### src/rtl/m68k_bus_ctrl_if.sv
// rtl/m68k_bus_ctrl_if.sv - 68000 bus signal bundle between the CPU side and the bus controller
interface m68k_bus_ctrl_if;
  logic [7:0] addr;
  logic       _as, _ds, rw, fc0, fc1;
  logic [1:0] din;
  logic       _ceram, _cerom, _oe, _rd, wr;
  logic       _dtack, _vpa, _ipl2, _ipl1, _ipl0, _berr;

  modport master (
    output addr, _as, _ds, rw, fc0, fc1, din,
    input  _ceram, _cerom, _oe, _rd, wr, _dtack, _vpa, _ipl2, _ipl1, _ipl0, _berr
  );

  modport slave (
    input  addr, _as, _ds, rw, fc0, fc1, din,
    output _ceram, _cerom, _oe, _rd, wr, _dtack, _vpa, _ipl2, _ipl1, _ipl0, _berr
  );
endinterface

### src/rtl/m68k_bus_ctrl.sv
// rtl/m68k_bus_ctrl.sv - 68000 glue: decode, wait-state DTACK, autovectored timer IRQ, reset debounce
// Optional bus-timeout / _berr generation enabled by defining BUS_ERROR_EN.
module m68k_bus_ctrl #(
  parameter int unsigned ROM_WAIT    = 2,
  parameter int unsigned RAM_WAIT    = 0,
  parameter int unsigned IO_WAIT     = 3,
  parameter int unsigned TIMER_DIV   = 32768,
  parameter int unsigned TIMER_IPL   = 6,
  parameter int unsigned DEB_BITS    = 16,
  parameter int unsigned BERR_CYCLES = 64
) (
  input  logic           clk,
  input  logic           reset,
  m68k_bus_ctrl_if.slave bus,
  input  logic           button,
  output logic           _cpu_reset,
  output logic           status_led
);
  localparam int unsigned      PRE_W      = $clog2(TIMER_DIV);
  localparam logic [PRE_W-1:0] PRE_LAST   = PRE_W'(TIMER_DIV - 1);
  localparam logic [2:0]       IPL_ACTIVE = ~3'(TIMER_IPL);

  typedef enum logic [1:0] {IDLE, WAIT, ACK} state_t;

  state_t           state;
  logic [3:0]       wait_cnt, wait_cycles;
  logic             dtack, vpa, led, timer_en, pending, pending_next;
  logic [PRE_W-1:0] prescaler;
  logic [2:0]       ipl_n;
  logic             iack, cycle, rom_sel, ram_sel, dev_sel, ctrl_wr;
  logic             start, iack_take, enter_ack, ctrl_latch, tick, timer_off;
  logic             berr_hit, bus_free;
  logic [DEB_BITS-1:0] deb_cnt;
  logic             deb;

  assign iack    = bus.fc0 & bus.fc1;
  assign cycle   = ~bus._as & ~iack;
  assign rom_sel = bus.addr < 8'h78;
  assign ram_sel = bus.addr[7];
  assign dev_sel = ~rom_sel & ~ram_sel;
  assign ctrl_wr = cycle & dev_sel & (bus.addr[2:1] == 2'b11) & ~bus.rw & ~bus._ds;

  assign bus._cerom = ~(cycle & rom_sel);
  assign bus._ceram = ~(cycle & ram_sel);
  assign bus._rd    = ~(cycle & dev_sel & (bus.addr[2:1] == 2'b00) & bus.rw);
  assign bus.wr     = cycle & dev_sel & (bus.addr[2:1] == 2'b01) & ~bus.rw & ~bus._ds;
  assign bus._oe    = ~bus.rw;

  assign wait_cycles = rom_sel ? 4'(ROM_WAIT) : (ram_sel ? 4'(RAM_WAIT) : 4'(IO_WAIT));

  assign start      = (state == IDLE) & bus_free & cycle;
  assign iack_take  = (state == IDLE) & bus_free & ~bus._as & iack;
  assign enter_ack  = (start & (wait_cycles == 4'd0)) |
                      ((state == WAIT) & ~bus._as & ~berr_hit & (wait_cnt == 4'd0));
  assign ctrl_latch = enter_ack & ctrl_wr;
  assign tick       = timer_en & (prescaler == PRE_LAST);
  assign timer_off  = ctrl_latch & ~bus.din[1];

  // A tick on the same edge as the acknowledge re-arms, so no interrupt is lost.
  always_comb begin
    pending_next = pending;
    if (timer_off)      pending_next = 1'b0;
    else if (tick)      pending_next = 1'b1;
    else if (iack_take) pending_next = 1'b0;
  end

  always_ff @(posedge clk or posedge reset) begin
    if (reset) begin
      state     <= IDLE;
      wait_cnt  <= 4'd0;
      dtack     <= 1'b1;
      vpa       <= 1'b1;
      led       <= 1'b0;
      timer_en  <= 1'b0;
      pending   <= 1'b0;
      prescaler <= '0;
      ipl_n     <= 3'b111;
    end else begin
      case (state)
        IDLE: begin
          if (iack_take) begin
            state <= ACK;
            vpa   <= 1'b0;
          end else if (start) begin
            if (wait_cycles == 4'd0) begin
              state <= ACK;
              dtack <= 1'b0;
            end else begin
              state    <= WAIT;
              wait_cnt <= wait_cycles - 4'd1;
            end
          end
        end
        WAIT: begin
          if (bus._as || berr_hit) begin
            state <= IDLE;
          end else if (wait_cnt == 4'd0) begin
            state <= ACK;
            dtack <= 1'b0;
          end else begin
            wait_cnt <= wait_cnt - 4'd1;
          end
        end
        ACK: begin
          if (bus._as || berr_hit) begin
            state <= IDLE;
            dtack <= 1'b1;
            vpa   <= 1'b1;
          end
        end
        default: state <= IDLE;
      endcase

      if (ctrl_latch) begin
        led      <= bus.din[0];
        timer_en <= bus.din[1];
      end
      if (timer_off)     prescaler <= '0;
      else if (timer_en) prescaler <= tick ? '0 : prescaler + PRE_W'(1);
      pending <= pending_next;
      ipl_n   <= pending_next ? IPL_ACTIVE : 3'b111;
    end
  end

`ifdef BUS_ERROR_EN
  localparam int unsigned BERR_W = $clog2(BERR_CYCLES + 1);
  logic [BERR_W-1:0] berr_cnt;
  logic              berr_n;

  // Any strobe held this long without release is treated as a dead cycle.
  assign berr_hit = ~bus._as & berr_n & (berr_cnt == BERR_W'(BERR_CYCLES - 1));
  assign bus_free = berr_n & ~berr_hit;

  always_ff @(posedge clk or posedge reset) begin
    if (reset) begin
      berr_cnt <= '0;
      berr_n   <= 1'b1;
    end else if (bus._as) begin
      berr_cnt <= '0;
      berr_n   <= 1'b1;
    end else if (berr_n) begin
      berr_cnt <= berr_cnt + BERR_W'(1);
      if (berr_hit) berr_n <= 1'b0;
    end
  end
  assign bus._berr = berr_n;
`else
  assign berr_hit  = 1'b0;
  assign bus_free  = 1'b1;
  assign bus._berr = 1'b1;
`endif

  // Button is only looked at once per sample period, which swallows contact bounce.
  always_ff @(posedge clk or posedge reset) begin
    if (reset) begin
      deb_cnt <= '0;
      deb     <= 1'b0;
    end else begin
      deb_cnt <= deb_cnt + DEB_BITS'(1);
      if (&deb_cnt) deb <= button;
    end
  end

  assign _cpu_reset = deb;
  assign status_led = led;
  assign bus._dtack = dtack;
  assign bus._vpa   = vpa;
  assign {bus._ipl2, bus._ipl1, bus._ipl0} = ipl_n;
endmodule

### src/flat_wrapper.sv
// flat-port wrapper written by rule: the top's interface ports become plain ports
module m68k_bus_ctrl_flat 
#(
  parameter int unsigned ROM_WAIT    = 2,
  parameter int unsigned RAM_WAIT    = 0,
  parameter int unsigned IO_WAIT     = 3,
  parameter int unsigned TIMER_DIV   = 32768,
  parameter int unsigned TIMER_IPL   = 6,
  parameter int unsigned DEB_BITS    = 16,
  parameter int unsigned BERR_CYCLES = 64
)
  (clk, reset, button, _cpu_reset, status_led, bus_addr, bus__as, bus__ds, bus_rw, bus_fc0, bus_fc1, bus_din, bus__ceram, bus__cerom, bus__oe, bus__rd, bus_wr, bus__dtack, bus__vpa, bus__ipl2, bus__ipl1, bus__ipl0, bus__berr);
  m68k_bus_ctrl_if bus_i ();
  input  logic clk;
  input  logic reset;
  input  logic button;
  output logic _cpu_reset;
  output logic status_led;
  input wire logic [$bits(bus_i.addr)-1:0] bus_addr;
  input wire logic [$bits(bus_i._as)-1:0] bus__as;
  input wire logic [$bits(bus_i._ds)-1:0] bus__ds;
  input wire logic [$bits(bus_i.rw)-1:0] bus_rw;
  input wire logic [$bits(bus_i.fc0)-1:0] bus_fc0;
  input wire logic [$bits(bus_i.fc1)-1:0] bus_fc1;
  input wire logic [$bits(bus_i.din)-1:0] bus_din;
  output wire logic [$bits(bus_i._ceram)-1:0] bus__ceram;
  output wire logic [$bits(bus_i._cerom)-1:0] bus__cerom;
  output wire logic [$bits(bus_i._oe)-1:0] bus__oe;
  output wire logic [$bits(bus_i._rd)-1:0] bus__rd;
  output wire logic [$bits(bus_i.wr)-1:0] bus_wr;
  output wire logic [$bits(bus_i._dtack)-1:0] bus__dtack;
  output wire logic [$bits(bus_i._vpa)-1:0] bus__vpa;
  output wire logic [$bits(bus_i._ipl2)-1:0] bus__ipl2;
  output wire logic [$bits(bus_i._ipl1)-1:0] bus__ipl1;
  output wire logic [$bits(bus_i._ipl0)-1:0] bus__ipl0;
  output wire logic [$bits(bus_i._berr)-1:0] bus__berr;
  assign bus_i.addr = bus_addr;
  assign bus_i._as = bus__as;
  assign bus_i._ds = bus__ds;
  assign bus_i.rw = bus_rw;
  assign bus_i.fc0 = bus_fc0;
  assign bus_i.fc1 = bus_fc1;
  assign bus_i.din = bus_din;
  assign bus__ceram = bus_i._ceram;
  assign bus__cerom = bus_i._cerom;
  assign bus__oe = bus_i._oe;
  assign bus__rd = bus_i._rd;
  assign bus_wr = bus_i.wr;
  assign bus__dtack = bus_i._dtack;
  assign bus__vpa = bus_i._vpa;
  assign bus__ipl2 = bus_i._ipl2;
  assign bus__ipl1 = bus_i._ipl1;
  assign bus__ipl0 = bus_i._ipl0;
  assign bus__berr = bus_i._berr;
  m68k_bus_ctrl #(.ROM_WAIT(ROM_WAIT), .RAM_WAIT(RAM_WAIT), .IO_WAIT(IO_WAIT), .TIMER_DIV(TIMER_DIV), .TIMER_IPL(TIMER_IPL), .DEB_BITS(DEB_BITS), .BERR_CYCLES(BERR_CYCLES)) u_core (.clk(clk), .reset(reset), .bus(bus_i), .button(button), ._cpu_reset(_cpu_reset), .status_led(status_led));
endmodule
### config.mk
export PLATFORM = ihp-sg13g2
export DESIGN_NAME = m68k_bus_ctrl_flat
export DESIGN_NICKNAME = d
export VERILOG_FILES = /design/src/rtl/m68k_bus_ctrl_if.sv /design/src/rtl/m68k_bus_ctrl.sv /design/src/flat_wrapper.sv
export SDC_FILE = /design/constraint.sdc
export NUM_CORES = 1
export LEC_CHECK = 0
export BUFFER_PORTS_ARGS = -buffer_cell sg13g2_buf_2
export CAP_MARGIN = 10
export CORE_MARGIN = 24
export CORE_UTILIZATION = 52
export DETAILED_ROUTE_END_ITERATION = 6
export GPL_TIMING_DRIVEN = 0
export PLACE_DENSITY_LB_ADDON = 0.05
export SLEW_MARGIN = 20
export SYNTH_ARGS = -nofsm -noshare
export SYNTH_HDL_FRONTEND = slang
export SYNTH_SLANG_ARGS = --single-unit
### constraint.sdc
create_clock -name clk -period 1.3 [get_ports clk]
set_input_delay 0.065 -clock clk [delete_from_list [all_inputs] [get_ports clk]]
set_output_delay 0.065 -clock clk [all_outputs]
set_load 0.01 [all_outputs]
=== After elaboration in Yosys (flattened, before gate mapping) ===
Index checks and enable logic that the tools add are counted.

* Register bits: 46
* Latch bits: 0
* RAM bits: 0
* ROM bits: 0
* Output and inout port bits: 13
* Memories: 0

* $add $sub $neg: 4
* Multipliers: 0
* Div/mod/pow operators: 0
* Magnitude comparators: 1
* Equal/unequal tests: 16
* Shift-type cells: 0
* Muxes and demuxes: 31
* Bitwise operators: 34
* Reduce and logical (&&, ||, !) cells: 13

{| class="wikitable"
|+ Operator list
! cell !! number
|-
| 15-bit two-way mux || 3
|-
| 4-bit two-way mux || 6
|-
| 1-bit AND || 23
|-
| 16-bit by 1-bit adder with 16-bit output (second input constant) || 1
|-
| 16-bit AND reduction || 1
|-
| 15-bit by 1-bit adder with 15-bit output (second input constant) || 1
|-
| 15-bit equality test (second input constant) || 1
|-
| 2-bit two-way mux || 7
|-
| 2-bit inequality test (second input constant) || 7
|-
| 1-bit two-way mux || 10
|-
| 1-bit NOT || 10
|-
| 4-bit logical NOT || 2
|-
| 8-bit by 7-bit less-than comparator with 1-bit output (second input constant) || 1
|-
| 4-bit case mux with 2 select lines || 1
|-
| 4-bit by 1-bit subtractor with 4-bit output (second input constant) || 2
|-
| 7-bit AND reduction || 1
|-
| 2-bit case mux with 3 select lines || 1
|-
| 3-bit AND reduction || 2
|-
| 6-bit AND reduction || 1
|-
| 2-bit nonzero test || 3
|-
| 2-bit by 1-bit equality test with 1-bit output (second input constant) || 2
|-
| 2-bit equality test (second input constant) || 2
|-
| 2-bit logical NOT || 2
|-
| 2-bit by 1-bit inequality test with 1-bit output (second input constant) || 2
|-
| other kinds (7) || 7
|}

=== Depth between registers and ports, before layout ===
Gate-level depths: netlist of run 1.

* Word-level depth: 11
* Mapped depth: 6
* Mapped depth without buffers: 4

=== Worst setup path after synthesis of run 1 ===
Ideal clock, no wire load.

* Kind: register -> register
* Start point: reg u_core.wait_cnt[0]
* End point: reg u_core.led, in the netlist u_core.status_led
* Setup time: 0.124 ns
* Arrival: 1.072 ns
* Data required time: 1.176 ns
* Path slack: 0.105 ns
* Cell stages (with the launch flop): 5
* Period minus slack after synthesis: 1.195 ns
* Path through: dfrbpq_1 nor4_2 a21oi_1 nor4_2 mux2_2

* Word-level cells in the longest chain between the ends: 4

{| class="wikitable"
|+ RTL lines
! what !! line !! text
|-
| start: declaration || m68k_bus_ctrl.sv:26 || <nowiki>logic [3:0] wait_cnt, wait_cycles;</nowiki>
|-
| start signal: assignment || m68k_bus_ctrl.sv:90 || <nowiki>wait_cnt <= wait_cycles - 4'd1;</nowiki>
|-
| start signal: assignment || m68k_bus_ctrl.sv:101 || <nowiki>wait_cnt <= wait_cnt - 4'd1;</nowiki>
|-
| 4-bit logical NOT || m68k_bus_ctrl.sv:54 || <nowiki>((state == WAIT) & ~bus._as & ~berr_hit & (wait_cnt == 4'd0));</nowiki>
|-
| 1-bit AND || m68k_bus_ctrl.sv:54 ||
|-
| 1-bit bitwise OR || m68k_bus_ctrl.sv:53 || <nowiki>assign enter_ack = (start & (wait_cycles == 4'd0)) |</nowiki>
|-
| 1-bit AND || m68k_bus_ctrl.sv:55 || <nowiki>assign ctrl_latch = enter_ack & ctrl_wr;</nowiki>
|-
| end signal: assignment || m68k_bus_ctrl.sv:115 || <nowiki>led <= bus.din[0];</nowiki>
|-
| end: declaration || m68k_bus_ctrl.sv:27 || <nowiki>logic dtack, vpa, led, timer_en, pending, pending_next;</nowiki>
|}

Every way passes these cells.
A chain may end at the register's enable or synchronous reset.

=== Final worst setup path of run 1 ===
* Start point: reg u_core.wait_cnt[1]
* End point: reg u_core.timer_en

* Word-level cells in the longest chain between the ends: 4

{| class="wikitable"
|+ RTL lines
! what !! line !! text
|-
| 4-bit logical NOT || m68k_bus_ctrl.sv:54 ||
|-
| 1-bit AND || m68k_bus_ctrl.sv:54 ||
|-
| 1-bit bitwise OR || m68k_bus_ctrl.sv:53 ||
|-
| 1-bit AND || m68k_bus_ctrl.sv:55 ||
|-
| end signal: assignment || m68k_bus_ctrl.sv:116 || <nowiki>timer_en <= bus.din[1];</nowiki>
|-
| end: declaration || m68k_bus_ctrl.sv:27 ||
|}

Every way passes these cells.

==> results.cfg, run 1 <==
[status]
status = completed

[timing]
slew_violations = 0
fmax_ghz = 0.828
slew_headroom_pct = 90.1
rsz0062_at_grt = false
setup_viol = 0
min_period_ns = 1.21
drv_fanout = 0
tightest_slew_ns = 0.248
skew_ns = 0.00416
fin_setup_tns_ns = 0
holdWs_ns = 0.0250
fin_ws_ns = 0.0926
hold_viol_final = 0
layout_worst_path_cycle_share_pct = 92.9

[drt]
vias = 1684
wl_metal3_um = 3020
drt-initial-drc-count = 75
dr.pass1.iters = 4
wirelength_metal2_um = 3360
dr_wl_metal4_um = 44
viasPerCell = 5.93
wirelength_um = 6420
drtAntennaViolNets = 0
drc = 0
wl_per_cell_um = 22.6

[floorplanning]
row_count = 22
start_util_pct = 55.0
core-area_mm2 = 0.00730
die_h_um = 136
num_io_pins = 31
die_area_mm2 = 0.0185
taps = 0
die_w_um = 136

[synth]
seq_area_frac_synth_pct = 53.7
netlist-cell-type-count = 32
synth_area_leaders = dfrbpq_1, xnor2_1, a21oi_1
synthFlopType = dfrbpq_1
synth_area_mm2 = 0.00402
synth_seq_cells = 44
synth_top_area_share_pct = 53.7
syn_avg_cell_area_um2 = 18.3
netlist_instances = 219
synth_most_common_cell = dfrbpq_1
ys_top_cells_by_count = dfrbpq_1, inv_1, a21oi_1, xnor2_1, nand3_1
yosysTopAreaCell = dfrbpq_1
ys.warnings.count = 1

[power]
power_density_mw_per_mm2 = 574
leakage_nw = 189
peakVddDrop_mv = 4.27

[critical_path]
worst-setup-path-type = reg -> reg
start_kind = flip-flop
crit_arrival_ns = 1.32
crit_start = u_core.wait_cnt[1]
worstPathRequired_ns = 1.41
r2r_start = u_core.wait_cnt[1]
cp-end-kind = flip-flop
cp_max_fo = 6

[layout]
fillers = 371
stdcell_count = 284
finish.instance_area_mm2 = 0.00470
drive_gt1_share_pct = 19.7
area_growth_pct = 17.1
nNetsFinal = 300
n_antenna_cell = 0

[flow_run]
max-cap-violations = 0

[placed_design]
dp_cells = 260
dpl.hpwl_um = 4730
place_ws_ns = -0.445
place_area_mm2 = 0.00436
place.gp.congestion = 0.502
port_buffers = 26

[clocking]
cts_root_buf = buf_4
clk_pin_slew_worst_paths_ns = 0.05
htree_levels = 3
cts_tree = built
clock_latency_ns = 0.23
postCtsHoldBufs = 0
numCtsBuffers = 9
cts_sinks = 44
cts_buffer_depth = 2

[grt]
grt_max_degree = 9
grt_pass1_vias = 1766
grtUsageTotal_pct = 4.98
antenna_found_initial = 0
grt_overflow_total = 0
grt_pass1_wl_um = 10300

[min_path]
hold_path_class = in -> reg
min-delay-start = bus__as
[final cells by class]
| class | count | area [um2] | share of cell area, % |
|---|---|---|---|
| repair buffers | 52 | 528 | 11.2 |
| flip-flops and latches | 44 | 2160 | 45.9 |
| clock buffers | 9 | 131 | 2.78 |
| clock inverters | 4 | 21.8 | 0.463 |
| plain buffers | 8 | 90.7 | 1.93 |
| inverters | 19 | 103 | 2.20 |
| tie cells | 2 | 14.5 | 0.309 |
| multi-input cells | 146 | 1660 | 35.2 |
[state kept, by name, summed over array words and instances, names as in the netlist, 2 cells and up]
name,count
u_core.prescaler,15
u_core.deb_cnt,16
u_core.state,2
u_core.wait_cnt,4
[power by group]
group	total [mW]	switching, mW	internal, mW
combinational	0.238	0.121	0.117
sequential	1.90	0.0498	1.85
clock	0.561	0.297	0.264
total	2.70	0.468	2.23
[cells in the final DEF (no fill, tap or decap), types with 4 or more instances in the layout]
master    synthesis  routed
dfrbpq_1         44      42
buf_2             0      28
buf_1             6      26
inv_1            19      23
xnor2_1          16      16
nand3_1          15      15
a21oi_1          16      13
nand2_1          13      13
xor2_1           10      10
buf_4             0      10
a22oi_1           9       9
o21ai_1           8       8
nand4_1           7       7
and4_1            6       6
and2_1            4       4
nand2b_1          4       4
nor2_1            5       4
nor3_1            4       4
a21o_1            4       4
[logic make-up (layout without fill, tap and decap cells)]
kind of cell,after synthesis,count (layout),synth area share (%)
AOI/OAI and AO/OA,38,38,9.48
and+or+nand+nor,78,78,20.0
muxes,4,4,1.90
xor gates and xnor gates,26,26,9.40
DFF,44,44,53.7
other,1,2,0.181
buffers and inverters,28,92,5.42
[stage by stage]
step | power [mW] | util (%)
floorplan | 2.06 | -
global placement | 2.14 | 58.3
detailed placement | 2.15 | 59.7
CTS | 2.70 | 62.5
global route | 2.80 | 64.4
finish | 2.70 | 64.4
[routing by layer]
layer	global-route usage, %	part of all wire, %	vias to the layer above
Metal4	0	0.69	0
Metal5	0	0	-
Metal1	-	-	922
Metal3	8.38	47	10
Metal2	11.9	52	752
[worst max-delay path, cell delays in order (launching register included)]
cell	delay [ns]
dfrbpq_2	0.22
nor4_2	0.19
a21oi_1	0.08
nor4_2	0.20
buf_4	0.16
buf_8	0.08
mux2_2	0.17
[worst paths after layout]
kind / to / slack [ns] / cells after the start
setup / recovery: u_core.timer_en / 0.09 / 6
hold reg to reg: u_core.deb_cnt[9] / 0.28 / 1
max in group asynchronous: u_core.prescaler[10] / 0.54 / 5
min in group asynchronous: u_core.state[1] / 0.17 / 3
hold / removal: u_core.state[1] / 0.02 / 2
setup reg to reg: u_core.timer_en / 0.09 / 6
[what timing repair did]
| action | CTS | global route |
|---|---|---|
| pin swaps | 2 | 6 |
| setup buffers | 4 | 9 |
| resized for setup | 6 | 13 |
| endpoints found under the setup margin | 18 | 16 |
(Power assumes the default switching activity.)
==> run 2: changes to the inputs <==
GPL_TIMING_DRIVEN = default   (was 0)
==> results.cfg, run 2 (synthesis results as in run 1) <==
[floorplanning]
die_area_mm2 = 0.0185
die_h_um = 136
die_w_um = 136
num_io_pins = 31
start_util_pct = 55.0
core-area_mm2 = 0.00730
row_count = 22
taps = 0

[clocking]
cts_tree = built
post_cts_resized = 0
cts_buffer_depth = 2
postCtsHoldBufs = 0
clk_pin_slew_worst_paths_ns = 0.04
clock_latency_ns = 0.22
cts_root_buf = buf_4
numCtsBuffers = 9
cts_sinks = 44
htree_levels = 3
cts_setup_buffers = 0

[critical_path]
worstPathRequired_ns = 1.40
cp_slowest_cell = dfrbpq_1
worst-setup-path-type = reg -> reg
crit_arrival_ns = 1.29
crit_start = u_core.wait_cnt[0]
cp-end-kind = flip-flop
cp_max_fo = 8
start_kind = flip-flop
cpPeakStageDelay_ns = 0.25
crit_top_cell = nor4_2
path_cells = nor4_2 > a21oi_1 > nor4_2 > buf_8 > buf_1 > a22oi_1
r2r_start = u_core.wait_cnt[0]

[timing]
setup_viol = 0
fmax_ghz = 0.838
rsz0062_at_grt = false
holdWs_ns = 0.0362
hold_viol_final = 0
tightest_slew_ns = 0.223
slew_violations = 0
layout_worst_path_cycle_share_pct = 91.8
fin_setup_tns_ns = 0
min_period_ns = 1.19
drv_fanout = 0
skew_ns = 0.00293
slew_headroom_pct = 91.1

[drt]
wirelength_um = 6760
drtAntennaViolNets = 0
dr_wl_metal4_um = 162
drc = 0
wl_per_cell_um = 24.7
wl_metal3_um = 2850
vias = 1720
wirelength_metal2_um = 3750
dr.pass1.iters = 4
viasPerCell = 6.30
drt-initial-drc-count = 238

[layout]
final_common_cell = dfrbpq_1
largest_reg_flops = 16
drive_gt1_share_pct = 16.5
reg.largest.list = u_core.deb_cnt x16, u_core.prescaler x15, u_core.wait_cnt x4
regMostFlops = u_core.deb_cnt
nNetsFinal = 289
layout_common_cells = dfrbpq_1, buf_2, inv_1, buf_1
n_antenna_cell = 0
area_growth_pct = 11.7

[min_path]
min-delay-start = bus__as
hold_path_class = in -> reg

[grt]
grt_pass1_vias = 1753
grt_pass1_wl_um = 11100
antenna_found_initial = 0
grt_max_degree = 9
grtUsageTotal_pct = 5.33
grt_overflow_total = 0

[flow_run]
max-cap-violations = 0

[placed_design]
place.gp.congestion = 0.503
port_buffers = 27
dpl.hpwl_um = 5290

[status]
status = completed

[power]
peakVddDrop_mv = 4.33
power_density_mw_per_mm2 = 598
leakage_nw = 196
run 2: cell types whose count changed in the layout (fill, tap and decap cells not counted):
| cell | change |
|---|---|
| buf_4 | -1 |
| buf_8 | -2 |
| dfrbpq_2 | -2 |
| nor2_1 | +1 |
| buf_1 | -6 |
| buf_16 | -2 |
| nor2_2 | -1 |
| a21oi_2 | -3 |
| dfrbpq_1 | +2 |
| a21oi_1 | +3 |
run 2: critical path: cells and delay by family (launching register included):
family | cells | cell delay, ns
flops | 1 | 0.25
buf+inv | 2 | 0.25
compound gates | 2 | 0.17
simple gates | 2 | 0.40
run 2: per-stage QoR:
step | std cells | utilization, % | worst slack, ns | area (um2) | total power [mW]
6_report | 273 | 61.4 | 0.106 | 4490 | 2.68
5_1_grt | 273 | 61.4 | 0.0103 | 4490 | 2.79
4_1_cts | 273 | 61.4 | 0.0995 | 4490 | 2.70
3_5_place_dp | 260 | 59.3 | 0.122 | 4330 | 2.15
3_3_place_gp | 260 | 59.3 | 0.125 | 4330 | 2.13
2_1_floorplan | 220 | - | 0.105 | 4020 | 2.06
run 2: worst paths after layout:
path / slack (ns) / endpoint / cells after the start
hold reg to reg: 0.29 / u_core.deb_cnt[13] / 1
setup / recovery: 0.11 / u_core.pending / 6
hold / removal: 0.04 / u_core.state[1] / 2
setup reg to reg: 0.11 / u_core.pending / 6
min in group asynchronous: 0.10 / u_core.deb_cnt[10] / 2
max in group asynchronous: 0.78 / u_core.prescaler[10] / 4
run 2: layer usage:
layer / vias to the layer above / part of all wire (%) / GRT usage (%)
Metal4: 0 / 2.4 / 0
Metal5: - / 0 / 0
Metal2: 778 / 55 / 14.5
Metal3: 42 / 42 / 7.69
Metal1: 900 / - / -
run 2: power by group:
group	internal (mW)	switching (mW)	total, mW
sequential	1.85	0.0501	1.90
combinational	0.102	0.121	0.223
clock	0.264	0.294	0.558
total	2.22	0.465	2.68
run 2: area by class of cell:
type                       count  area (um2)
tie                            2        14.5
multi-input combinational    146        1640
clock buffer                   9         131
inverter                      19         103
clock inverter                 4        21.8
fill                         391        2820
timing repair buffer          49         423
sequential                    44        2160
==> run 3: changes to the inputs <==
CORE_UTILIZATION = 30   (was 52)
clock period = 1.41 ns   (was 1.3 ns; I/O delays follow)
==> results.cfg, run 3 (synthesis results as in run 1) <==
[clocking]
cts_tree = built
cts_setup_buffers = 0
cts_sinks = 44
cts_root_buf = buf_4
post_cts_resized = 0
clock_latency_ns = 0.23
clk_pin_slew_worst_paths_ns = 0.05
numCtsBuffers = 9
htree_levels = 3
cts_buffer_depth = 2
postCtsHoldBufs = 0

[drt]
viasPerCell = 5.93
dr.pass1.iters = 4
wl_per_cell_um = 23.8
vias = 1619
wl_metal3_um = 2630
dr_wl_metal4_um = 7
drtAntennaViolNets = 0
routed.top_layer = Metal4
drc = 0
wirelength_metal2_um = 3860
wirelength_um = 6490
drt-initial-drc-count = 50

[timing]
slew_violations = 0
fin_ws_ns = 0.187
drv_fanout = 0
tightest_slew_ns = 0.255
fmax_ghz = 0.818
fin_setup_tns_ns = 0
slew_headroom_pct = 89.8
skew_ns = 0.00593
layout_worst_path_cycle_share_pct = 86.7
min_period_ns = 1.22
setup_viol = 0
hold_viol_final = 0
rsz0062_at_grt = false

[critical_path]
crit_top_cell = nor4_2
r2r_cells = 5
cp_max_fo = 8
worst-setup-path-type = reg -> reg
start_kind = flip-flop
path_cells = nor4_2 > a21oi_1 > nor4_2 > buf_2 > mux2_2
path_depth = 5
worstPathRequired_ns = 1.52
crit_family = simple AND/OR/NAND/NOR gates
cp_slowest_cell = dfrbpq_1
timing.critical_path.buf_inv = 1
crit_arrival_ns = 1.34
cpPeakStageDelay_ns = 0.23
cp-end-kind = flip-flop

[flow_run]
max-cap-violations = 0

[layout]
n_antenna_cell = 0
regMostFlops = u_core.deb_cnt
reg.largest.list = u_core.deb_cnt x16, u_core.prescaler x15, u_core.wait_cnt x4
nNetsFinal = 289
area_growth_pct = 11.4
finish.instance_area_mm2 = 0.00448
largest_reg_flops = 16
stdcell_count = 273
drive_gt1_share_pct = 17.6
final_common_cell = dfrbpq_1
layout_common_cells = dfrbpq_1, buf_2, inv_1, buf_1

[floorplanning]
start_util_pct = 31.7
die_w_um = 164
die_h_um = 164
taps = 0
die_area_mm2 = 0.0268
num_io_pins = 31
row_count = 29
core-area_mm2 = 0.0127

[power]
p_total_mw = 2.48
peakVddDrop_mv = 4.90
leakage_nw = 530
power_density_mw_per_mm2 = 555

[placed_design]
port_buffers = 27
place_ws_ns = 0.187
place_area_mm2 = 0.00432
place.gp.congestion = 0.453
dp_cells = 260
dpl.hpwl_um = 4910

[grt]
grt_max_degree = 9
grt_pass1_wl_um = 10600
grt_overflow_total = 0
grt_pass1_vias = 1677
antenna_found_initial = 0
grtUsageTotal_pct = 3.59

[status]
status = completed

[min_path]
whs_path_depth = 2
hold_path_class = in -> reg
## run 3: cell count changes in the layout (fill, tap and decap cells not counted)
| cell | before | now |
|---|---|---|
| buf_2 | 28 | 32 |
| buf_1 | 20 | 17 |
| buf_8 | 1 | 0 |
## run 3: metal layers
metal,track usage (%),vias to the layer above
Metal2,9.28,714
Metal5,0,-
Metal1,-,903
Metal4,0,0
Metal3,5.49,2
## run 3: worst register-to-register path, delay by kind of cell (launching register included)
kind / cells / stage delay, ns
buffers and inverters: 1 / 0.18
AO/OA/AOI/OAI: 1 / 0.09
AND/OR/NAND/NOR: 2 / 0.42
multiplexers: 1 / 0.20
flip-flops: 1 / 0.23
## run 3: final timing paths
path / start / end / slack (ns)
min in group asynchronous: reset / u_core.deb_cnt[15] / 0.14
setup reg to reg: u_core.wait_cnt[1] / u_core.timer_en / 0.19
hold reg to reg: u_core.deb_cnt[9] / u_core.deb_cnt[9] / 0.28
max in group asynchronous: reset / u_core.bus._dtack / 0.90
setup / recovery: u_core.wait_cnt[1] / u_core.timer_en / 0.19
hold / removal: button / u_core._cpu_reset / 0.03
## run 3: final cells by class
cell class | count | area [um2]
multi-input cells | 146 | 1640
repair buffers | 49 | 414
clock inverters | 4 | 21.8
clock buffers | 9 | 131
tie cells | 2 | 14.5
fillers | 825 | 8200
flip-flops and latches | 44 | 2160
inverters | 19 | 103
## run 3: power breakdown
group | switching (mW) | internal [mW] | total, mW
combinational | 0.112 | 0.0959 | 0.208
sequential | 0.0416 | 1.71 | 1.75
clock | 0.285 | 0.243 | 0.529
## run 3: through the flow
step | hold WS (ns) | util, %
3_3_place_gp | 0.264 | 34.1
4_1_cts | 0.0208 | 35.3
2_1_floorplan | 0.126 | -
3_5_place_dp | 0.268 | 34.1
5_1_grt | 0.00456 | 35.3
6_report | 0.0327 | 35.3
